### config.mk
export PLATFORM = asap7
export DESIGN_NAME = uart_tx_buffered
export DESIGN_NICKNAME = d
export VERILOG_FILES = /design/src/rtl/uart_pkg.sv /design/src/rtl/sync_fifo.sv /design/src/rtl/uart_tx_buffered.sv
export SDC_FILE = /design/constraint.sdc
export NUM_CORES = 1
export LEC_CHECK = 0
export ABC_CLOCK_PERIOD_IN_PS = 475
export BUFFER_PORTS_ARGS = -buffer_cell BUFx2_ASAP7_75t_R
export CORE_MARGIN = 0.5
export CORE_UTILIZATION = 55
export CORNER = TC
export DETAILED_ROUTE_END_ITERATION = 7
export GPL_TIMING_DRIVEN = 0
export PLACE_DENSITY = 0.71
export SLEW_MARGIN = 25
export SYNTH_ARGS = -nofsm -noshare
export SYNTH_HDL_FRONTEND = slang
export SYNTH_SLANG_ARGS = --single-unit
### constraint.sdc
# times in ps, capacitances in fF
create_clock -name clk -period 475 [get_ports clk]
set_input_delay 71.25 -clock clk [delete_from_list [all_inputs] [get_ports clk]]
set_output_delay 71.25 -clock clk [all_outputs]
set_load 1 [all_outputs]
### src/rtl/uart_pkg.sv
// Shared types and helpers for the buffered UART transmit path.
package uart_pkg;

  typedef enum logic [2:0] {
    IDLE   = 3'd0,
    START  = 3'd1,
    DATA   = 3'd2,
    PARITY = 3'd3,
    STOP   = 3'd4
  } tx_state_e;

  // Widest character supported; narrower characters are zero-extended before the XOR.
  localparam int CHAR_MAX_BITS = 9;

  function automatic logic char_parity(input logic [CHAR_MAX_BITS-1:0] data);
    return ^data;
  endfunction

endpackage

### src/rtl/sync_fifo.sv
// Synchronous FIFO with occupancy count and a registered not-full flag.
module sync_fifo #(
  parameter int WIDTH = 34,
  parameter int DEPTH = 4
) (
  input  logic                         clk,
  input  logic                         rst_n,
  input  logic                         push,
  input  logic [WIDTH-1:0]             push_data,
  input  logic                         pop,
  output logic [WIDTH-1:0]             pop_data,
  output logic [$clog2(DEPTH+1)-1:0]   count,
  output logic                         not_full
);

  localparam int PTR_W = $clog2(DEPTH);
  localparam int CNT_W = $clog2(DEPTH + 1);

  logic [WIDTH-1:0] mem_r [DEPTH];
  logic [PTR_W-1:0] wr_ptr_r;
  logic [PTR_W-1:0] rd_ptr_r;
  logic [CNT_W-1:0] count_r;
  logic [CNT_W-1:0] count_s;
  logic             not_full_r;
  logic             push_ok_s;
  logic             pop_ok_s;

  // Guard against overflow/underflow even if the caller misbehaves.
  assign push_ok_s = push & not_full_r;
  assign pop_ok_s  = pop & (count_r != CNT_W'(0));

  // Next occupancy; a simultaneous push and pop leaves it unchanged.
  always_comb begin
    count_s = count_r;
    if (push_ok_s && !pop_ok_s) begin
      count_s = count_r + CNT_W'(1);
    end else if (pop_ok_s && !push_ok_s) begin
      count_s = count_r - CNT_W'(1);
    end else begin
      count_s = count_r;
    end
  end

  // Pointers, count and the registered not-full flag.
  always_ff @(posedge clk or negedge rst_n) begin
    if (!rst_n) begin
      wr_ptr_r   <= PTR_W'(0);
      rd_ptr_r   <= PTR_W'(0);
      count_r    <= CNT_W'(0);
      not_full_r <= 1'b1;
    end else begin
      if (push_ok_s) begin
        wr_ptr_r <= wr_ptr_r + PTR_W'(1);
      end
      if (pop_ok_s) begin
        rd_ptr_r <= rd_ptr_r + PTR_W'(1);
      end
      count_r    <= count_s;
      not_full_r <= (count_s < CNT_W'(DEPTH));
    end
  end

  // Storage array; contents are don't-care until written.
  always_ff @(posedge clk) begin
    if (push_ok_s) begin
      mem_r[wr_ptr_r] <= push_data;
    end
  end

  assign pop_data = mem_r[rd_ptr_r];
  assign count    = count_r;
  assign not_full = not_full_r;

endmodule

### src/rtl/uart_tx_buffered.sv
// Buffered UART transmitter: word FIFO feeding a per-character serialiser with optional parity.
module uart_tx_buffered
  import uart_pkg::*;
#(
  parameter int WIDTH_SIZE   = 32,
  parameter int CHAR_BITS    = 8,
  parameter int FIFO_DEPTH   = 4,
  parameter int CLKS_PER_BIT = 16,
  parameter int STOP_BITS    = 1,
  parameter int PARITY_ODD   = 0
) (
  input  logic                              clk,
  input  logic                              reset,
  input  logic                              valid,
  input  logic [WIDTH_SIZE-1:0]             input_tx,
  input  logic                              PF,
  input  logic                              err,
  output logic                              ready,
  output logic                              Tx,
  output logic                              busy,
  output logic [$clog2(FIFO_DEPTH+1)-1:0]   fifo_count
);

  localparam int NUM_CHARS = WIDTH_SIZE / CHAR_BITS;
  localparam int ENTRY_W   = WIDTH_SIZE + 2;
  localparam int CNT_W     = $clog2(FIFO_DEPTH + 1);
  localparam int CLK_W     = (CLKS_PER_BIT > 1) ? $clog2(CLKS_PER_BIT) : 1;
  localparam int BIT_W     = $clog2(CHAR_BITS);
  localparam int CHAR_W    = (NUM_CHARS > 1) ? $clog2(NUM_CHARS) : 1;

  localparam logic [CLK_W-1:0]  CLK_RELOAD = CLK_W'(CLKS_PER_BIT - 1);
  localparam logic [BIT_W-1:0]  LAST_DATA  = BIT_W'(CHAR_BITS - 1);
  localparam logic [BIT_W-1:0]  LAST_STOP  = BIT_W'(STOP_BITS - 1);
  localparam logic [CHAR_W-1:0] LAST_CHAR  = CHAR_W'(NUM_CHARS - 1);
  localparam logic              PAR_ODD    = (PARITY_ODD != 0);

  logic                  push_s;
  logic                  pop_s;
  logic [ENTRY_W-1:0]    entry_s;
  logic [ENTRY_W-1:0]    head_s;
  logic [CNT_W-1:0]      count_s;
  logic                  not_full_s;

  tx_state_e             state_r;
  tx_state_e             state_s;
  logic [CLK_W-1:0]      clk_cnt_r;
  logic [CLK_W-1:0]      clk_cnt_s;
  logic [BIT_W-1:0]      bit_idx_r;
  logic [BIT_W-1:0]      bit_idx_s;
  logic [CHAR_W-1:0]     char_idx_r;
  logic [CHAR_W-1:0]     char_idx_s;
  logic [WIDTH_SIZE-1:0] shift_r;
  logic [WIDTH_SIZE-1:0] shift_s;
  logic                  pf_r;
  logic                  pf_s;
  logic                  err_r;
  logic                  err_s;
  logic                  tx_r;
  logic                  tx_s;
  logic                  busy_r;
  logic                  bit_tick_s;
  logic [CHAR_BITS-1:0]  next_char_s;
  logic                  parity_s;

  assign push_s  = valid & not_full_s;
  assign entry_s = {err, PF, input_tx};

  sync_fifo #(
    .WIDTH (ENTRY_W),
    .DEPTH (FIFO_DEPTH)
  ) u_fifo (
    .clk       (clk),
    .rst_n     (reset),
    .push      (push_s),
    .push_data (entry_s),
    .pop       (pop_s),
    .pop_data  (head_s),
    .count     (count_s),
    .not_full  (not_full_s)
  );

  assign bit_tick_s = (clk_cnt_r == CLK_W'(0));

  // Serialiser next-state: bit timing, data/stop indexing and character stepping.
  always_comb begin
    state_s    = state_r;
    clk_cnt_s  = clk_cnt_r;
    bit_idx_s  = bit_idx_r;
    char_idx_s = char_idx_r;
    shift_s    = shift_r;
    pf_s       = pf_r;
    err_s      = err_r;
    pop_s      = 1'b0;
    case (state_r)
      IDLE: begin
        if (count_s != CNT_W'(0)) begin
          pop_s      = 1'b1;
          shift_s    = head_s[WIDTH_SIZE-1:0];
          pf_s       = head_s[WIDTH_SIZE];
          err_s      = head_s[WIDTH_SIZE+1];
          char_idx_s = CHAR_W'(0);
          clk_cnt_s  = CLK_RELOAD;
          state_s    = START;
        end else begin
          state_s = IDLE;
        end
      end
      START: begin
        if (bit_tick_s) begin
          clk_cnt_s = CLK_RELOAD;
          bit_idx_s = BIT_W'(0);
          state_s   = DATA;
        end else begin
          clk_cnt_s = clk_cnt_r - CLK_W'(1);
        end
      end
      DATA: begin
        if (bit_tick_s) begin
          clk_cnt_s = CLK_RELOAD;
          if (bit_idx_r == LAST_DATA) begin
            bit_idx_s = BIT_W'(0);
            state_s   = pf_r ? PARITY : STOP;
          end else begin
            bit_idx_s = bit_idx_r + BIT_W'(1);
          end
        end else begin
          clk_cnt_s = clk_cnt_r - CLK_W'(1);
        end
      end
      PARITY: begin
        if (bit_tick_s) begin
          clk_cnt_s = CLK_RELOAD;
          bit_idx_s = BIT_W'(0);
          state_s   = STOP;
        end else begin
          clk_cnt_s = clk_cnt_r - CLK_W'(1);
        end
      end
      STOP: begin
        if (bit_tick_s) begin
          clk_cnt_s = CLK_RELOAD;
          if (bit_idx_r == LAST_STOP) begin
            bit_idx_s = BIT_W'(0);
            if (char_idx_r == LAST_CHAR) begin
              state_s = IDLE;
            end else begin
              char_idx_s = char_idx_r + CHAR_W'(1);
              shift_s    = shift_r >> CHAR_BITS;
              state_s    = START;
            end
          end else begin
            bit_idx_s = bit_idx_r + BIT_W'(1);
          end
        end else begin
          clk_cnt_s = clk_cnt_r - CLK_W'(1);
        end
      end
      default: begin
        state_s = IDLE;
      end
    endcase
  end

  // Line level for the upcoming cycle, derived from the next state so Tx can be registered.
  always_comb begin
    next_char_s = shift_s[CHAR_BITS-1:0];
    parity_s    = char_parity(CHAR_MAX_BITS'(next_char_s)) ^ PAR_ODD ^ err_s;
    case (state_s)
      START:   tx_s = 1'b0;
      DATA:    tx_s = next_char_s[bit_idx_s];
      PARITY:  tx_s = parity_s;
      default: tx_s = 1'b1;
    endcase
  end

  // Serialiser state and registered line outputs; reset abandons any frame in flight.
  always_ff @(posedge clk or negedge reset) begin
    if (!reset) begin
      state_r    <= IDLE;
      clk_cnt_r  <= CLK_W'(0);
      bit_idx_r  <= BIT_W'(0);
      char_idx_r <= CHAR_W'(0);
      shift_r    <= WIDTH_SIZE'(0);
      pf_r       <= 1'b0;
      err_r      <= 1'b0;
      tx_r       <= 1'b1;
      busy_r     <= 1'b0;
    end else begin
      state_r    <= state_s;
      clk_cnt_r  <= clk_cnt_s;
      bit_idx_r  <= bit_idx_s;
      char_idx_r <= char_idx_s;
      shift_r    <= shift_s;
      pf_r       <= pf_s;
      err_r      <= err_s;
      tx_r       <= tx_s;
      busy_r     <= (state_s != IDLE);
    end
  end

  assign Tx         = tx_r;
  assign busy       = busy_r;
  assign ready      = not_full_s;
  assign fifo_count = count_s;

endmodule

==> flow_metrics.tcl, run 1 <==
set metrics [dict create \
    r2r_slack_ps 74 \
    rsz0062_at_grt "false" \
    die_x_um 16.5 \
    setup-violations-final 0 \
    syn_area_per_cell_sq_um 0.135 \
    fp.dieH_um 16.5 \
    fmax_mhz 2490 \
    synthArstFlopShare 0.292 \
    dominantRegCellSynth "DFFHQNx1" \
    start_kind "flop" \
    clkTransAtPathRegs_ps 19 \
    htreeDepth 4 \
    grt_overflow_total 0 \
    hold_path.class "in -> async" \
    end_kind "flop" \
    nNetsFinal 1141 \
    p_total_uw 2050 \
    p_sw_uw 622 \
    critical-path-top-delay-family "compound AO/OA/AOI/OAI gates" \
    r2r_cells 10 \
    clkPwrFrac 0.232 \
    peakVddDrop_uv 4840 \
    final_area_sq_um 150 \
    cp_max_fo 10 \
    area_growth_pct 13.1 \
    yosys.area_share.simple 0.185 \
    drv_cap 0 \
    cpMaxStageDelayCell "DFFASRHQNx1" \
    synthAdderAreaFrac 0 \
    cellPowerDensity_nw_per_um2 13700 \
    crit_end "Tx" \
    yosysWarnings 1 \
    relSlewSlack 0.693 \
    wl_per_cell_um 2.12 \
    synth_compound_area_frac 0.250 \
    startpoint "u_fifo.rd_ptr_r[0]" \
    clock-sinks 192 \
    start_util 0.558 \
    path_class "reg -> reg" \
    grt_pass1_wl_um 4020 \
    cts_buffers 17 \
    clk_latency_ps 88 \
    remaining_drc_errors 0 \
    fin_setup_tns_ps 0 \
    cts_resized 0 \
    antenna_left 0 \
    dr_wl_m3_um 1330 \
    gp_congestion 0.574 \
    vias_per_cell 7.15 \
    tightest_slew_ps 98.3 \
    m4WireLength_um 213 \
    drive_above_1_share 0.269 \
    r2r_end "Tx" \
    die-area_sq_um 273 \
    cts_tree "built" \
    dpl-instance-area_sq_um 142 \
    initialDrtViolationCount 205 \
    root_buffer "BUFx4" \
    crit_buf_inv 3 \
    switching_share 0.304 \
    fin_skew_ps 9.26 \
    crit_required_ps 540 \
    status "completed" \
    routed.top_layer "M5" \
    syn_inst 985 \
    synth_area_sq_um 133 \
    cpPeakStageDelay_ps 85 \
    cp.arrival_ps 466 \
    cp.depth 10 \
    worstReg2RegStart "u_fifo.rd_ptr_r[0]" \
    antenna_cells 0 \
    wl_um 2610 \
    num_rows 57 \
    synthTopCellsByArea "DFFHQNx1 (30%), DFFASRHQNx1 (16%), AO21x1 (11%), NOR2x1 (9.1%), OA211x2 (4.6%)" \
    p_comb_frac 0.312 \
    synth-seq-cells 192 \
    postCtsSetupBuffers 0 \
    fin_crit_sh 0.844 \
    grt_max_degree 23 \
    seq_power_share 0.456 \
    grt_usage 0.119 \
    cts-hold-fix-buffers 1 \
    firstDrtPassIters 4 \
    wl_m2_um 1040 \
    num_vias 8798 \
    maxSlewViolCount 0 \
    dp_hpwl_um 1880 \
    p_leak_uw 0.129 \
    synth_top_area_share 0.299 \
    hold_viol_final 0 \
    core-area_sq_um 238 \
    grt_pass1_vias 7798 \
    synth_xor_xnor_area_share 0.0238 \
    synth_cell_types 40 \
    pin_count 43 \
    internal-power_uw 1420 \
    yosysTopAreaCell "DFFHQNx1" \
    crit_chain "INVx1 -> BUFx2 -> OA211x2 -> OA21x2 -> AO221x1 -> BUFx6f -> XOR2x1 -> XNOR2x1 -> XNOR2x1 -> OAI22x1" \
    ctsLongestPathBuffers 2 \
    synth_comb_area_leader "compound AO/OA/AOI/OAI gates" \
    seq_area_frac_synth 0.459 \
    cpMostUsedCell "XNOR2x1" \
    io_buffers 42 \
    final.min_clock_period_ps 401 \
]
[how the worst min path moves through the flow]
stage | to | cells after the start | startpoint
floorplan | Tx | 0 | reset
global placement | err_r | 1 | err_r
detailed placement | err_r | 1 | err_r
CTS | u_fifo.mem_r[3][21] | 2 | input_tx[21]
global route | u_fifo.mem_r[1][25] | 2 | input_tx[25]
finish | u_fifo.wr_ptr_r[0] | 2 | reset
[power by group through the flow]
stage	registers, uW	logic [uW]	clock network (uW)
after global routing	944	673	490
after floorplan	939	560	0
after detailed placement	951	635	0
final	934	638	474
after global placement	950	630	0
after CTS	935	638	477
[kinds of logic after synthesis]
group,count (synthesis)
xor+xnor,19
buf+inv,179
compound gates,323
simple gates,271
flops,192
other cells,1
[routing by layer]
metal  vias up  track usage
M7           -            0
M6           0            0
M5           0       0.0184
M4          44       0.0192
M3         464        0.248
M2        4853        0.296
M1        3437            -
[sequential cells by signal (all words and copies together) (netlist names), 2 cells and up]
| signal | count |
|---|---|
| u_fifo.mem_r | 136 |
| shift_r | 32 |
| clk_cnt_r | 4 |
| bit_idx_r | 3 |
| state_r | 3 |
| u_fifo.count | 3 |
| char_idx_r | 2 |
| u_fifo.rd_ptr_r | 2 |
| u_fifo.wr_ptr_r | 2 |
[synthesized netlist by cell type (2+ instances only)]
cell	count
AOI21x1	7
XOR2x1	2
OA211x2	52
XOR2x2	3
OR4x1	4
XNOR2x2	9
BUFx3	9
INVx1	101
BUFx6f	7
NAND3x1	2
DFFASRHQNx1	56
OR3x1	9
OAI22x1	2
AO32x1	2
NOR3x1	2
XNOR2x1	5
AND2x4	2
NOR2x1	138
INVx2	2
OAI21x1	21
AND2x2	14
DFFHQNx1	136
OR2x2	18
AO21x1	169
AO221x1	24
BUFx2	59
AND4x1	4
NAND2x1	66
AND3x1	8
OA21x2	42
[cell usage in the layout, fill, tap and decap left out, types with 4 or more instances in the layout]
cell         instances
AOI21x1              7
BUFx24               5
AND4x1               4
XNOR2x1              5
BUFx10              18
OAI21x1             21
AND3x1               8
AO221x1             24
BUFx3                9
NOR2x1             138
AND2x2              14
TIEHIx1             56
DFFHQNx1           136
OR2x2               18
INVx1              101
BUFx2              102
OR4x1                4
XNOR2x2              9
OR3x1                9
NAND2x1             66
AO21x1             169
BUFx6f               7
DFFASRHQNx1         56
OA21x2              42
OA211x2             52
[through the flow]
stage | setup slack (ps) | instances | util | hold WS (ps)
floorplan | 119 | 1040 | - | 44.6
global placement | 73.3 | 1196 | 0.595 | 59.9
detailed placement | 75.1 | 1198 | 0.596 | 60.2
CTS | 75.0 | 1231 | 0.631 | 7.36
global route | 64.5 | 1231 | 0.631 | 4.66
finish | 74.0 | 1231 | 0.631 | 8.28
[cell type report]
cell class,count,area (sq um)
Buffer,76,6.23
Timing Repair Buffer,45,3.60
Tie cell,56,2.45
Clock inverter,8,2.22
Multi-Input combinational cell,613,60.8
Fill cell,1290,87.7
Sequential cell,192,60.9
Clock buffer,24,5.88
Inverter,103,4.53
Tap cell,114,3.32
No activity file was read; power rests on OpenSTA's default activity.
==> run 2, diff against run 1 <==
Settings changed: ABC_CLOCK_PERIOD_IN_PS 475 to 366, PLACE_DENSITY 0.71 to 0.74.
Clock period 475 ps to 366 ps, I/O delays scaled along.
==> run 2 against run 1 <==
Net effect:
- sequential cell count unchanged
- global-route usage up 0.43 points
- combinational power up 33%
- non-clock buffer count up 55
- critical path type unchanged
- design area up 1.8%
- sequential share of layout area down 0.73 points
==> flow_metrics.tcl, run 2 (synthesized netlist as in run 1, its figures left out) <==
set metrics [dict create \
    ctsLongestPathBuffers 2 \
    grtUsagem4 0.0207 \
    wl_um 2680 \
    layout_commonest_cell "AO21x1" \
    busiest_layer "M2" \
    grt_pass1_vias 8065 \
    fp.dieH_um 16.5 \
    r2r_end "Tx" \
    switching_share 0.305 \
    cpMaxStageDelayCell "DFFASRHQNx1" \
    r2r_slack_ps 7 \
    antenna_left 0 \
    cp_max_fo 10 \
    clkTransAtPathRegs_ps 20 \
    register_area_sq_um 60.9 \
    cts_tree "built" \
    die-area_sq_um 273 \
    num_rows 57 \
    peakVddDrop_uv 8350 \
    clk_latency_ps 86 \
    path_class "reg -> reg" \
    p_leak_uw 0.133 \
    root_buffer "BUFx4" \
    die_x_um 16.5 \
    cp.arrival_ps 422 \
    hold_path.class "in -> reg" \
    grt_usage 0.124 \
    p_comb_frac 0.325 \
    gr-usage-m3 0.254 \
    antenna_cells 0 \
    core-area_sq_um 238 \
    num_vias 9141 \
    grt_max_degree 21 \
    gp_congestion 0.574 \
    end_kind "flop" \
    cpMostUsedCell "XNOR2x1" \
    worst_hold_slack_ps 10.1 \
    area_growth_pct 15.2 \
    multiInputGateArea_sq_um 61.0 \
    wl_per_cell_um 2.08 \
    grtUsagem2 0.307 \
    cpPeakStageDelay_ps 75 \
    crit_chain "AND2x4 -> AND3x4 -> BUFx4f -> OA21x2 -> AO221x1 -> BUFx3 -> XOR2x2 -> XNOR2x1 -> XNOR2x1 -> OAI22x1" \
    initialDrtViolationCount 227 \
    seq_power_share 0.464 \
    setup-violations-final 0 \
    crit_required_ps 429 \
    io_buffers 42 \
    vias_per_cell 7.11 \
    cellPowerDensity_nw_per_um2 17100 \
    remaining_drc_errors 0 \
    hold_viol_final 0 \
    min_to "u_fifo.mem_r[3][29]" \
    min_from "input_tx[29]" \
    grt_pass1_wl_um 4170 \
    n_fill_cell 1264 \
    fin_skew_ps 6.61 \
    dp_hpwl_um 1870 \
    start_kind "flop" \
    htreeDepth 4 \
    fin_crit_sh 0.980 \
    p_sw_uw 793 \
    clock-sinks 192 \
    drive_above_1_share 0.305 \
    status "completed" \
    final_area_sq_um 153 \
    setup_ws_ps 7.41 \
    rsz0062_at_grt "true" \
    internal-power_uw 1810 \
    largestRegisters "u_fifo.mem_r (136), shift_r (32), clk_cnt_r (4)" \
    grt_overflow_total 0 \
    fin_setup_tns_ps 0 \
    firstDrtPassIters 4 \
    dpl-instance-area_sq_um 142 \
    final.min_clock_period_ps 359 \
    p_total_uw 2600 \
    pin_count 43 \
    tightest_slew_ps 73.9 \
    hold_depth 3 \
    r2r_cells 10 \
    clkPwrFrac 0.211 \
    start_util 0.558 \
    largest_reg_flops 136 \
    cts_buffers 17 \
    maxSlewViolCount 0 \
    final_cell_mix "AO21x1 (169), BUFx2 (138), NOR2x1 (138)" \
    nNetsFinal 1196 \
    pre_cts_slack_ps -29.9 \
    fmax_mhz 2790 \
    max_flop_register "u_fifo.mem_r" \
    relSlewSlack 0.769 \
    drv_cap 0 \
    worstReg2RegStart "state_r[0]" \
]
-- run 2: how the worst max path moves through the flow --
stage,start,depth (start not counted),slack (ps),to
floorplan,clk_cnt_r[1],11,10,Tx
global placement,u_fifo.rd_ptr_r[0],10,-30,Tx
detailed placement,u_fifo.rd_ptr_r[0],10,-30,Tx
CTS,state_r[0],10,1,Tx
global route,state_r[2],10,-1,Tx
finish,state_r[0],10,7,Tx
-- run 2: area by class of cell --
class                           instances  area share
Clock buffer                           26      0.0351
Sequential cell                       192       0.399
Tap cell                              114      0.0218
Timing Repair Buffer                  106      0.0552
Multi-Input combinational cell        613       0.399
Clock inverter                          6     0.00659
Tie cell                               56      0.0160
Buffer                                 70      0.0373
Inverter                              103      0.0298
-- run 2: worst max-delay path: cells and delay by family (launching register included) --
| family | cells | cell delay (ps) |
|---|---|---|
| AO/OA/AOI/OAI | 3 | 66 |
| XOR/XNOR | 3 | 77 |
| buffers and inverters | 2 | 49 |
| flip-flops | 1 | 75 |
| AND/OR/NAND/NOR | 2 | 69 |
-- run 2: metrics by stage --
step,utilization,cells
2_1_floorplan,-,1040
3_3_place_gp,0.595,1196
3_5_place_dp,0.597,1198
4_1_cts,0.638,1276
5_1_grt,0.642,1286
6_report,0.642,1286
-- run 2: routing by layer --
layer,vias to the layer above,routed length [um]
M7,-,0
M5,0,43
M4,54,222
M2,5018,1040
M1,3544,-
M3,525,1370
M6,0,0
-- run 2: power groups by stage --
stage | clock network [uW] | registers [uW] | logic [uW]
final | 548 | 1210 | 847
after floorplan | 0 | 1220 | 727
after detailed placement | 0 | 1230 | 824
after global routing | 567 | 1220 | 892
after CTS | 550 | 1210 | 845
after global placement | 0 | 1230 | 816
-- run 2: what timing repair did --
item                                    CTS  global route
endpoints found under the hold margin   154             0
pin swaps                                 2            14
gates resized for setup                   3             9
hold buffers                             38             0
endpoints found under the setup margin    1             1
setup buffers                             8            15
cloned                                    0             1
==> run 3, diff against run 2 <==
Settings changed: PLACE_DENSITY 0.74 to 0.77.
==> run 3 against run 2 <==
Net effect:
- utilization shrank 0.34 points
- combinational power is essentially flat
- design area shrank 0.53%
- routed wire length shrank 2.5%
- sequential power is essentially flat
- highest routed layer unchanged
- clock power shrank 11%
- first-iteration DRC count grew 4.4%
- largest cell class unchanged
- setup slack lost 0.97 ps
- sequential share of layout area grew 0.21 points
- clock-buffer cell count shrank 3
- global-route usage shrank 0.33 points
- register-to-register slack is essentially flat
==> flow_metrics.tcl, run 3 (synthesized netlist as in run 1, its figures left out) <==
set metrics [dict create \
    grt_usage 0.120 \
    cp_max_fo 10 \
    crit_required_ps 430 \
    cpPeakStageDelay_ps 70 \
    n_fill_cell 1250 \
    instances_no_fill 1288 \
    switching_share 0.310 \
    cellPowerDensity_nw_per_um2 16700 \
    dp_hpwl_um 1840 \
    final_cell_mix "AO21x1 (169), NOR2x1 (138), BUFx2 (137)" \
    drv_cap 0 \
    pre_cts_slack_ps -31.5 \
    seq_power_share 0.476 \
    grt_pass1_wl_um 4060 \
    hold_path.class "in -> async" \
    p_leak_uw 0.133 \
    dr_wl_m3_um 1340 \
    clock-sinks 192 \
    final.min_clock_period_ps 360 \
    nNetsFinal 1198 \
    hold_viol_final 0 \
    grt_max_degree 22 \
    layout_commonest_cell "AO21x1" \
    htreeDepth 4 \
    dp.cells 1198 \
    internal-power_uw 1750 \
    root_buffer "BUFx4" \
    drive_above_1_share 0.306 \
    start_kind "flop" \
    clkPwrFrac 0.192 \
    maxSlewViolCount 0 \
    crit_chain "AND4x2 -> BUFx4f -> AND3x1 -> AOI221x1 -> INVx2 -> AO21x1 -> OAI22x1 -> OA21x2 -> OA21x2 -> OAI22x1" \
    io_buffers 42 \
    fmax_mhz 2780 \
    core-area_sq_um 238 \
    wl_m2_um 965 \
    wl_um 2610 \
    vias_per_cell 7.04 \
    fin_util 0.639 \
    path_class "reg -> reg" \
    cts_buffers 17 \
    p_comb_frac 0.333 \
    pin_count 43 \
    register_area_sq_um 60.9 \
    antenna_cells 0 \
    largest_reg_flops 136 \
    antenna_left 0 \
    gp_congestion 0.590 \
    largestRegisters "u_fifo.mem_r (136), shift_r (32), clk_cnt_r (4)" \
    setup-violations-final 0 \
    cts_tree "built" \
    cp.arrival_ps 423 \
    grt_pass1_vias 8071 \
    end_kind "flop" \
    fin_crit_sh 0.982 \
    wl_per_cell_um 2.03 \
    relSlewSlack 0.729 \
    grt_overflow_total 0 \
    clkTransAtPathRegs_ps 19 \
    max_flop_register "u_fifo.mem_r" \
    start_util 0.558 \
    num_vias 9069 \
    cpMaxStageDelayCell "DFFASRHQNx1" \
    p_sw_uw 788 \
    initialDrtViolationCount 237 \
    multiInputGateArea_sq_um 61.0 \
    remaining_drc_errors 0 \
    fin_skew_ps 6.11 \
    die_x_um 16.5 \
    num_rows 57 \
    status "completed" \
    setup_ws_ps 6.44 \
    area_growth_pct 14.6 \
    firstDrtPassIters 4 \
    fp.dieH_um 16.5 \
    tightest_slew_ps 86.7 \
    die-area_sq_um 273 \
    m4WireLength_um 258 \
    peakVddDrop_uv 7360 \
    clk_latency_ps 86 \
    ctsLongestPathBuffers 2 \
]
run 3: cell types whose count changed in the layout (fill, tap and decap cells not counted), sizes merged:
| cell | change |
|---|---|
| BUF | -1 |
| CKINVDC | -2 |
| INV | +5 |
run 3: layer usage:
layer  part of all wire  GRT usage  up-vias
M4                0.099     0.0179       64
M1                    -          -     3547
M7                    0          0        -
M3                 0.51      0.253      544
M5                0.016     0.0250        0
M2                 0.37      0.290     4914
M6                    0          0        0
run 3: through the flow:
stage | hold WS [ps] | area, sq um | total power [uW] | TNS (ps)
finish | 9.19 | 152 | 2540 | 0
global route | 6.90 | 152 | 2610 | -0.841
CTS | 9.32 | 150 | 2540 | 0
detailed placement | 58.9 | 142 | 2060 | -31.5
global placement | 59.3 | 141 | 2050 | -31.0
floorplan | 28.2 | 135 | 1950 | 0
run 3: final timing paths:
path | startpoint | to | slack [ps] | cells after the start
max | clk_cnt_r[1] | Tx | 6 | 10
max reg2reg | clk_cnt_r[1] | Tx | 6 | 10
min reg2reg | err_r | err_r | 58 | 1
min in group clk | input_tx[26] | u_fifo.mem_r[3][26] | 11 | 3
max in group asynchronous | reset | err_r | 250 | 5
min | reset | clk_cnt_r[2] | 9 | 3
run 3: critical path: cells and delay by family (launching register included):
kind / cells / cell delay [ps]
DFF: 1 / 70
buffers and inverters: 2 / 51
and+or+nand+nor: 2 / 76
AOI/OAI and AO/OA: 6 / 138
run 3: power by group through the flow:
stage	logic (uW)	registers (uW)	clock network, uW
after floorplan	727	1220	0
after global placement	814	1230	0
after detailed placement	823	1230	0
after CTS	843	1210	490
after global routing	887	1220	506
final	845	1210	487
run 3: repair_timing:
action                                  CTS  global route
endpoints found under the setup margin    1             1
resized for setup                         2             9
hold buffers                             37             0
setup buffers                             9            12
pin swaps                                 0             6
endpoints found under the hold margin   157             0
gates cloned                              0             0
run 3: layout make-up:
cell class                      instances  area share
Buffer                                 76      0.0421
Multi-Input combinational cell        613       0.402
Clock inverter                          9     0.00576
Sequential cell                       192       0.401
Inverter                              103      0.0300
Tie cell                               56      0.0161
Clock buffer                           23      0.0284
Timing Repair Buffer                  102      0.0531
Tap cell                              114      0.0219
